===== src/rtl/scoreboard_display.sv =====
// scoreboard_display
//   Drives a 4-digit, active-low, time-multiplexed 7-segment display from the
//   game-logic block's lives/score outputs. Those inputs come from a slower,
//   unrelated clock. Each one is synchronised, and the pair is committed only
//   after it has been stable for a while. Commits that change the game
//   situation (score up, life lost, game over, new game) start timed blink
//   effects through a small FSM.
//   Digit layout: dig3 = lives, dig2 = blank, dig1:dig0 = score in decimal.
//
// Ports
//   clk        display clock
//   rst_n      asynchronous active-low reset
//   lives[1:0] lives from game logic (asynchronous to clk)
//   score[3:0] score 0..15 from game logic (asynchronous to clk)
//   an[3:0]    digit anodes, active-low, one-hot-low
//   seg[6:0]   segments {g,f,e,d,c,b,a}, active-low
//   game_over  high while the FSM is in GAME_OVER
//
// The FSM state is held in the enum-typed signal 'state'.
module scoreboard_display #(
  parameter int REFRESH_DIV  = 100000,
  parameter int STABLE_CYC   = 4,
  parameter int FLASH_CYCLES = 50000000,
  parameter int BLINK_DIV    = 12500000
) (
  input  logic       clk,
  input  logic       rst_n,
  input  logic [1:0] lives,
  input  logic [3:0] score,
  output logic [3:0] an,
  output logic [6:0] seg,
  output logic       game_over
);

  localparam int RW = (REFRESH_DIV > 1) ? $clog2(REFRESH_DIV) : 1;
  localparam int FW = (FLASH_CYCLES > 1) ? $clog2(FLASH_CYCLES) : 1;
  localparam int BW = (BLINK_DIV > 1) ? $clog2(BLINK_DIV) : 1;
  localparam int SW = $clog2(STABLE_CYC + 1);

  localparam logic [RW-1:0] REF_LAST   = RW'(REFRESH_DIV - 1);
  localparam logic [FW-1:0] FLASH_LAST = FW'(FLASH_CYCLES - 1);
  localparam logic [BW-1:0] BLINK_LAST = BW'(BLINK_DIV - 1);
  localparam logic [SW:0]   STB        = (SW + 1)'(STABLE_CYC);

  typedef enum logic [1:0] {
    NORMAL      = 2'd0,
    SCORE_FLASH = 2'd1,
    HIT_FLASH   = 2'd2,
    GAME_OVER   = 2'd3
  } state_t;

  // The synchronisers reset to the committed reset values. If they reset
  // to zero, the filter would see lives=0 right after reset and declare a
  // spurious game over.
  logic [1:0] lives_s1, lives_s2;
  logic [3:0] score_s1, score_s2;

  always_ff @(posedge clk or negedge rst_n) begin
    if (!rst_n) begin
      lives_s1 <= 2'd3;
      lives_s2 <= 2'd3;
      score_s1 <= 4'd0;
      score_s2 <= 4'd0;
    end else begin
      lives_s1 <= lives;
      lives_s2 <= lives_s1;
      score_s1 <= score;
      score_s2 <= score_s1;
    end
  end

  // Stability filter. 'run' counts consecutive identical synced samples,
  // including the current one. A commit fires exactly once, when the run
  // reaches STABLE_CYC. Re-committing an unchanged value is harmless
  // because it raises no event.
  logic [5:0]    samp, cand;
  logic [SW-1:0] stab_cnt;
  logic [SW:0]   run;
  logic          commit;

  assign samp   = {lives_s2, score_s2};
  assign run    = (samp == cand) ? ({1'b0, stab_cnt} + 1'b1) : (SW + 1)'(1);
  assign commit = (run == STB);

  always_ff @(posedge clk or negedge rst_n) begin
    if (!rst_n) begin
      cand     <= {2'd3, 4'd0};
      stab_cnt <= '0;
    end else begin
      cand <= samp;
      if (run <= STB) stab_cnt <= run[SW-1:0];
    end
  end

  logic [1:0] lives_c;
  logic [3:0] score_c;

  always_ff @(posedge clk or negedge rst_n) begin
    if (!rst_n) begin
      lives_c <= 2'd3;
      score_c <= 4'd0;
    end else if (commit) begin
      lives_c <= samp[5:4];
      score_c <= samp[3:0];
    end
  end

  // Events compare the value being committed with the value it replaces.
  logic ev_go, ev_newg, ev_hit, ev_scr;

  assign ev_go   = commit && (samp[5:4] == 2'd0);
  assign ev_newg = commit && (samp[5:4] > lives_c);
  assign ev_hit  = commit && (samp[5:4] < lives_c) && (samp[5:4] != 2'd0);
  assign ev_scr  = commit && (samp[3:0] > score_c);

  state_t        state, state_nx;
  logic          enter;
  logic [FW-1:0] flash_cnt;
  logic          flash_done;
  logic          in_flash;

  assign in_flash   = (state == SCORE_FLASH) || (state == HIT_FLASH);
  assign flash_done = (flash_cnt == FLASH_LAST);

  // 'enter' marks any event-driven transition, self re-triggers included.
  // It restarts the flash timer and the blink phase.
  always_comb begin
    state_nx = state;
    enter    = 1'b0;
    if (ev_go) begin
      state_nx = GAME_OVER;
      enter    = 1'b1;
    end else if (state == GAME_OVER) begin
      if (ev_newg) begin
        state_nx = NORMAL;
        enter    = 1'b1;
      end
    end else if (ev_newg) begin
      state_nx = NORMAL;
      enter    = 1'b1;
    end else if (ev_hit) begin
      state_nx = HIT_FLASH;
      enter    = 1'b1;
    end else if (ev_scr) begin
      state_nx = SCORE_FLASH;
      enter    = 1'b1;
    end else if (in_flash && flash_done) begin
      state_nx = NORMAL;
      enter    = 1'b1;
    end
  end

  always_ff @(posedge clk or negedge rst_n) begin
    if (!rst_n) state <= NORMAL;
    else        state <= state_nx;
  end

  always_ff @(posedge clk or negedge rst_n) begin
    if (!rst_n)        flash_cnt <= '0;
    else if (enter)    flash_cnt <= '0;
    else if (in_flash) flash_cnt <= flash_cnt + 1'b1;
  end

  logic          blink_on;
  logic [BW-1:0] blink_cnt;

  always_ff @(posedge clk or negedge rst_n) begin
    if (!rst_n) begin
      blink_cnt <= '0;
      blink_on  <= 1'b1;
    end else if (enter) begin
      blink_cnt <= '0;
      blink_on  <= 1'b1;
    end else if (blink_cnt == BLINK_LAST) begin
      blink_cnt <= '0;
      blink_on  <= ~blink_on;
    end else begin
      blink_cnt <= blink_cnt + 1'b1;
    end
  end

  logic [RW-1:0] ref_cnt;
  logic [1:0]    idx;

  always_ff @(posedge clk or negedge rst_n) begin
    if (!rst_n) begin
      ref_cnt <= '0;
      idx     <= 2'd0;
    end else if (ref_cnt == REF_LAST) begin
      ref_cnt <= '0;
      idx     <= idx + 2'd1;
    end else begin
      ref_cnt <= ref_cnt + 1'b1;
    end
  end

  function automatic logic [6:0] seg_code(input logic [3:0] v);
    case (v)
      4'd0:    seg_code = 7'b1000000;
      4'd1:    seg_code = 7'b1111001;
      4'd2:    seg_code = 7'b0100100;
      4'd3:    seg_code = 7'b0110000;
      4'd4:    seg_code = 7'b0011001;
      4'd5:    seg_code = 7'b0010010;
      4'd6:    seg_code = 7'b0000010;
      4'd7:    seg_code = 7'b1111000;
      4'd8:    seg_code = 7'b0000000;
      4'd9:    seg_code = 7'b0010000;
      default: seg_code = 7'h7F;
    endcase
  endfunction

  // The score never exceeds 15, so the decimal split is a single compare.
  logic       ge10;
  logic [3:0] ones, tens;
  logic [3:0] dig_val;
  logic       dig_blank;

  assign ge10 = (score_c >= 4'd10);
  assign ones = ge10 ? (score_c - 4'd10) : score_c;
  assign tens = {3'b000, ge10};

  always_comb begin
    dig_val   = 4'd0;
    dig_blank = 1'b1;
    case (idx)
      2'd0: begin
        dig_val   = ones;
        dig_blank = 1'b0;
      end
      2'd1: begin
        dig_val   = tens;
        dig_blank = !ge10;
      end
      2'd3: begin
        dig_val   = {2'b00, lives_c};
        dig_blank = 1'b0;
      end
      default: dig_blank = 1'b1;
    endcase
    if (!blink_on) begin
      case (state)
        SCORE_FLASH: if (!idx[1])      dig_blank = 1'b1;
        HIT_FLASH:   if (idx == 2'd3)  dig_blank = 1'b1;
        GAME_OVER:                     dig_blank = 1'b1;
        default:                       ;
      endcase
    end
  end

  always_ff @(posedge clk or negedge rst_n) begin
    if (!rst_n) begin
      an  <= 4'b1111;
      seg <= 7'h7F;
    end else begin
      an  <= ~(4'b0001 << idx);
      seg <= dig_blank ? 7'h7F : seg_code(dig_val);
    end
  end

  assign game_over = (state == GAME_OVER);

endmodule


===== config.mk =====
export PLATFORM = ihp-sg13g2
export DESIGN_NAME = scoreboard_display
export DESIGN_NICKNAME = d
export VERILOG_FILES = /design/src/rtl/scoreboard_display.sv
export SDC_FILE = /design/constraint.sdc
export NUM_CORES = 1
export LEC_CHECK = 0
export BUFFER_PORTS_ARGS = -buffer_cell sg13g2_buf_2
export CAP_MARGIN = 20
export CORE_ASPECT_RATIO = 0.9
export CORE_MARGIN = 20
export CORE_UTILIZATION = 62
export CTS_BUF_LIST = sg13g2_buf_4
export DETAILED_ROUTE_END_ITERATION = 12
export GPL_ROUTABILITY_DRIVEN = 0
export PLACE_DENSITY = 0.81
export SYNTH_ARGS = -nofsm -noshare
export SYNTH_HDL_FRONTEND = slang
export SYNTH_SLANG_ARGS = --single-unit

===== constraint.sdc =====
create_clock -name clk -period 1.6 [get_ports clk]
set_input_delay 0.08 -clock clk [delete_from_list [all_inputs] [get_ports clk]]
set_output_delay 0.08 -clock clk [all_outputs]
set_load 0.02 [all_outputs]

==> results of run 1 <==
[cell type report]
class | instances | area [um^2]
sequential | 110 | 5390
fill | 656 | 4690
multi-input combinational | 337 | 3530
timing repair buffer | 64 | 648
clock buffer | 17 | 247
inverter | 32 | 176
clock inverter | 2 | 10.9
[cell families (layout without fill, tap and decap cells)]
family,after synthesis,after routing,synth area share
multiplexers,7,7,0.0134
buffers and inverters,62,115,0.0561
AO/OA/AOI/OAI,35,35,0.0386
AND/OR/NAND/NOR,220,220,0.207
XOR/XNOR,75,75,0.115
flip-flops,110,110,0.570
[per-layer routing]
layer / global-route usage / wire, um / vias to the layer above
Metal1: - / - / 1863
Metal2: 0.171 / 6970 / 1571
Metal3: 0.101 / 5280 / 43
Metal4: 0 / 162 / 0
Metal5: 0 / 0 / -
[registers in the layout, summed over array words and instances, names as in the netlist, 2 cells and up]
signal,count
flash_cnt,26
blink_cnt,24
ref_cnt,17
seg,7
cand,6
an,4
score_c,4
score_s1,4
score_s2,4
stab_cnt,3
idx,2
lives_c,2
lives_s1,2
lives_s2,2
state,2
[power by group]
part	switching, mW	total [mW]	internal, mW
sequential	0.0695	3.88	3.81
clock	0.552	0.945	0.393
combinational	0.107	0.206	0.0986
[cells in the final DEF, fill, tap and decap left out, types with 7 or more instances in the layout]
cell | Yosys | layout
dfrbpq_1 | 110 | 110
nor2_1 | 64 | 64
xnor2_1 | 40 | 40
xor2_1 | 35 | 35
inv_1 | 31 | 33
nand2_1 | 33 | 33
buf_1 | 14 | 30
nor3_1 | 24 | 24
nand3_1 | 24 | 24
buf_2 | 8 | 22
nand4_1 | 18 | 18
buf_4 | 1 | 18
o21ai_1 | 15 | 15
nor2b_1 | 11 | 11
nand2b_1 | 11 | 11
mux2_1 | 7 | 7
a21oi_1 | 7 | 7
nor4_1 | 7 | 7
[per-stage QoR]
stage / cells / total power, mW / util / worst slack (ns)
2_1_floorplan: 509 / 4.04 / - / 0.282
3_3_place_gp: 535 / 4.12 / 0.655 / 0.175
3_5_place_dp: 535 / 4.13 / 0.655 / 0.117
4_1_cts: 560 / 5.06 / 0.679 / 0.0824
5_1_grt: 562 / 5.17 / 0.681 / -0.000940
6_report: 562 / 5.03 / 0.681 / 0.115
[path summary, 6_finish.rpt]
kind                        startpoint            end  slack, ns
setup / recovery           score_s2[2]  blink_cnt[10]       0.12
hold / removal                   rst_n   blink_cnt[0]       0.17
setup reg to reg           score_s2[2]  blink_cnt[10]       0.12
hold reg to reg            score_s1[0]    score_s2[0]       0.20
max in group asynchronous        rst_n       state[1]       1.01
min in group clk           score_s1[0]    score_s2[0]       0.20
[synthesized netlist by cell type, types with 3 or more instances]
cell type and number:
a21o_1 5, a21oi_1 7, a221oi_1 4, a22oi_1 4
and2_1 6, and4_1 4, buf_1 14, buf_2 8
buf_8 7, dfrbpq_1 110, inv_1 31, mux2_1 7
nand2_1 33, nand2b_1 11, nand3_1 24, nand3b_1 3
nand4_1 18, nor2_1 64, nor2_2 3, nor2b_1 11
nor3_1 24, nor4_1 7, o21ai_1 15, or2_1 4
xnor2_1 40, xor2_1 35
[timing repair]
item / in CTS / in global routing
hold endpoints to repair: 6 / 0
setup buffers: 0 / 2
hold buffers: 6 / 0
setup endpoints to repair: 0 / 36
==> results by group, run 1 <==
Status
  – Status: complete, but fails checks
  – Violated checks: fanout limit

Die
  – IO Count: 20
  – Placeable Area: 14700 um^2
  – Die X: 170 um
  – Initial core utilization: 0.643
  – Site Rows: 30
  – Total Die Area: 26700 um^2
  – Tap Count: 0
  – Chip height: 157 um

Pwr
  – Max VDD drop: 8.84 mV
  – P_leak: 352 nW
  – Power Dens Cells: 503 nW/um^2

Global routing
  – Largest net degree at the start of global routing: 17
  – Initial antenna violation count: 0
  – Grt ovf: 0
  – Vias in the first global route: 3540
  – GRT Overall Usage: 0.0659
  – Global-route wire length before repair: 20500 um

Setup path
  – Crit end category: flop
  – Stages on worst setup path: 8
  – Worst-path fanout max: 8
  – Crit path max-delay family: simple AND/OR/NAND/NOR gates
  – Worst path arrival time: 1.66 ns
  – Crit path buffers/inverters: 2
  – Highest-delay cell along the critical path: nand4_1
  – Critical path cell sequence: xnor2_1 > nand4_1 > or2_1 > nand3b_1 > nand3_1 > buf_4 > buf_1 > nor3_1
  – Reg2Reg Depth: 8
  – Critical path startpoint category: flop
  – Worst path required time: 1.77 ns
  – Worst path max stage delay: 0.23 ns
  – Setup CP Type: reg2reg

Timing
  – Final worst path period need: 1.48 ns
  – Worst Max-Slew Pin Slew: 0.312 ns
  – Final setup viols: 0
  – WHS: 0.172 ns
  – Period utilization: 0.928
  – Endpoints failing hold: 0
  – Max-fanout violation count: 1
  – F_max: 674 MHz
  – Setup tns final: 0 ns
  – Clk_skew: 0.00798 ns
  – Max_slew headroom: 0.876
  – Final slew viol count: 0

Synth
  – Number of distinct library cells after synthesis: 33
  – Area leader, netlist: dfrbpq_1
  – Cell Area, Synth: 9450 um^2
  – Seq cells post-synth: 110
  – Area contributors post-synth: dfrbpq_1 57%, xnor2_1 6.1%, xor2_1 5.4%
  – Synth top area share: 0.570
  – Syn avg cell area: 18.6 um^2
  – Register area share after synthesis: 0.570
  – Mapped Cells: 509
  – Synth Flop Type: dfrbpq_1
  – Yosys Warn Count: 1
  – Syn_nets: 517

Finish
  – Design area: 10000 um^2
  – Nets: 570
  – Area Overhead vs Synth: 5.84%
  – Ant. Diodes: 0
  – Share of cells above drive strength 1: 0.0943

Clocking
  – Number of buffers created by CTS: 17
  – Max Root-Sink Buffers: 2
  – CTS tree: built
  – CTS resizes: 0
  – H-tree Lvls: 4
  – Root Buffer: buf_4
  – Skew-Pair Late Insertion Delay: 0.29 ns
  – Clock sinks: 110
  – CTS clk-pin slew, worst paths: 0.05 ns

Hold path
  – Hold Crit Class: in2async

Detailed routing
  – Drt pass-1 iters: 4
  – # DRC: 0
  – Vias/cell: 6.19
  – Avg WL per Cell: 22.1 um
  – Vias: 3477
  – Drt total wl: 12400 um
  – DR iter-0 viols: 149
  – Routed Antenna Nets: 0

Place
  – Post-detail-place hpwl: 9220 um
  – Port Buffer Count: 19
  – Cell Area, Placed: 9630 um^2

Run
  – Max cap viols: 0
No activity file was read; power rests on OpenSTA's default activity.
==> run 2, diff against run 1 <==
Settings changed: RECOVER_POWER set to 50.
==> results by group, run 2 (synthesis results as in run 1) <==
Status
  – Status: complete, but fails checks
  – Violated checks: fanout limit

Finish
  – Share of cells above drive strength 1: 0.0907
  – Commonest non-fill, non-tap cell in the layout: dfrbpq_1
  – Multi-input combinational cell area: 3530 um^2
  – Fillcell total: 655
  – Max FFs per register: 26
  – Reg with most FFs: flash_cnt
  – Register cell area after layout: 5390 um^2
  – Most frequent cells in the layout: 110 x dfrbpq_1, 64 x nor2_1, 40 x xnor2_1
  – Design area: 10000 um^2
  – Area Overhead vs Synth: 5.80%
  – Finished Layout Cells: 562
  – Ant. Diodes: 0
  – Nets: 570
  – Biggest regs: flash_cnt (26), blink_cnt (24), ref_cnt (17)

Timing
  – Endpoints failing hold: 0
  – Clk_skew: 0.00816 ns
  – Final slew viol count: 0
  – Worst Max-Slew Pin Slew: 0.313 ns
  – Setup tns final: 0 ns
  – Final setup viols: 0
  – Period utilization: 0.923
  – Final Worst Setup Slack: 0.123 ns
  – Final worst path period need: 1.48 ns
  – Max_slew headroom: 0.875
  – Max-fanout violation count: 1
  – F_max: 677 MHz

Clocking
  – Clock sinks: 110
  – CTS clk-pin slew, worst paths: 0.05 ns
  – Root Buffer: buf_4
  – Skew-Pair Late Insertion Delay: 0.29 ns
  – Number of buffers created by CTS: 17
  – Max Root-Sink Buffers: 2
  – CTS tree: built
  – H-tree Lvls: 4

Detailed routing
  – Avg WL per Cell: 22.1 um
  – Drt total wl: 12400 um
  – Routed Antenna Nets: 0
  – Vias: 3482
  – Vias/cell: 6.20
  – DR iter-0 viols: 149
  – # DRC: 0
  – Drt pass-1 iters: 4

Global routing
  – Initial antenna violation count: 0
  – Grt ovf: 0
  – Vias in the first global route: 3540
  – Global-route wire length before repair: 20500 um
  – Largest net degree at the start of global routing: 17
  – GRT Overall Usage: 0.0659

Setup path
  – Critical path cell sequence: xnor2_1 > nand4_1 > or2_1 > nand3b_1 > nand3_1 > buf_4 > buf_1 > nor3_1
  – Critical path startpoint category: flop
  – Crit path buffers/inverters: 2
  – Highest-delay cell along the critical path: or2_1
  – Worst path required time: 1.77 ns
  – Critical Path End: blink_cnt[10]
  – Worst-path fanout max: 8
  – Crit end category: flop
  – Stages on worst setup path: 8
  – Worst path max stage delay: 0.23 ns
  – Crit path max-delay family: simple AND/OR/NAND/NOR gates
  – FF-to-FF setup slack: 0.12 ns
  – Setup CP Type: reg2reg
  – FF-to-FF Start: score_s2[2]
  – Worst r2r dst: blink_cnt[10]
  – Worst path arrival time: 1.65 ns
  – Reg2Reg Depth: 8
  – Critical Path Start: score_s2[2]

Die
  – Chip height: 157 um
  – Die X: 170 um
  – Initial core utilization: 0.643
  – Total Die Area: 26700 um^2
  – Placeable Area: 14700 um^2
  – Site Rows: 30
  – IO Count: 20
  – Tap Count: 0

Place
  – Post-detail-place hpwl: 9220 um
  – Port Buffer Count: 19
  – Cell Area, Placed: 9630 um^2
  – DP Worst Slack: 0.117 ns
  – Placed instance count: 535

Pwr
  – Tot Pwr: 5.03 mW
  – Power Dens Cells: 503 nW/um^2
  – P_leak: 352 nW
  – Max VDD drop: 8.84 mV

Hold path
  – Hold Crit Class: reg2reg
  – Hold_sp: score_s1[0]

Run
  – Max cap viols: 0
-- run 2: cell types whose count changed in the layout (fill, tap and decap cells not counted) --
cell	before	now
buf_1	30	32
buf_2	22	20
-- run 2: through the flow --
| stage | hold slack (ns) | util |
|---|---|---|
| 4_1_cts | 0.176 | 0.679 |
| 5_1_grt | 0.202 | 0.680 |
| 2_1_floorplan | 0.112 | - |
| 6_report | 0.198 | 0.680 |
| 3_5_place_dp | 0.172 | 0.655 |
| 3_3_place_gp | 0.172 | 0.655 |
-- run 2: routing by layer --
metal | GRT usage | wire (um) | up-vias
Metal1 | - | - | 1863
Metal2 | 0.171 | 6920 | 1570
Metal3 | 0.101 | 5290 | 49
Metal4 | 0 | 194 | 0
Metal5 | 0 | 0 | -
-- run 2: repair_timing --
action / in CTS / in global routing
hold endpoints to repair: 6 / 0
setup endpoints to repair: 0 / 36
hold buffers: 6 / 0
resized for setup: 0 / 0
setup buffers: 0 / 2
-- run 2: power breakdown --
group	total (mW)	internal, mW	switching, mW
sequential	3.88	3.81	0.0696
clock	0.946	0.393	0.553
combinational	0.205	0.0980	0.107
total	5.03	4.30	0.730
-- run 2: how the worst min path moves through the flow --
stage	end	slack, ns	cells after the start
after global routing	score_s2[0]	0.20	0
final	score_s2[0]	0.20	0
after detailed placement	score_s1[2]	0.17	1
after CTS	blink_cnt[0]	0.18	2
after floorplan	score_s1[0]	0.11	0
after global placement	score_s1[1]	0.17	1
-- run 2: cell type report --
class                   count  share of cell area
inverters                  32              0.0176
repair buffers             64              0.0644
clock inverters             2             0.00109
multi-input cells         337               0.353
clock buffers              17              0.0247
flip-flops and latches    110               0.539
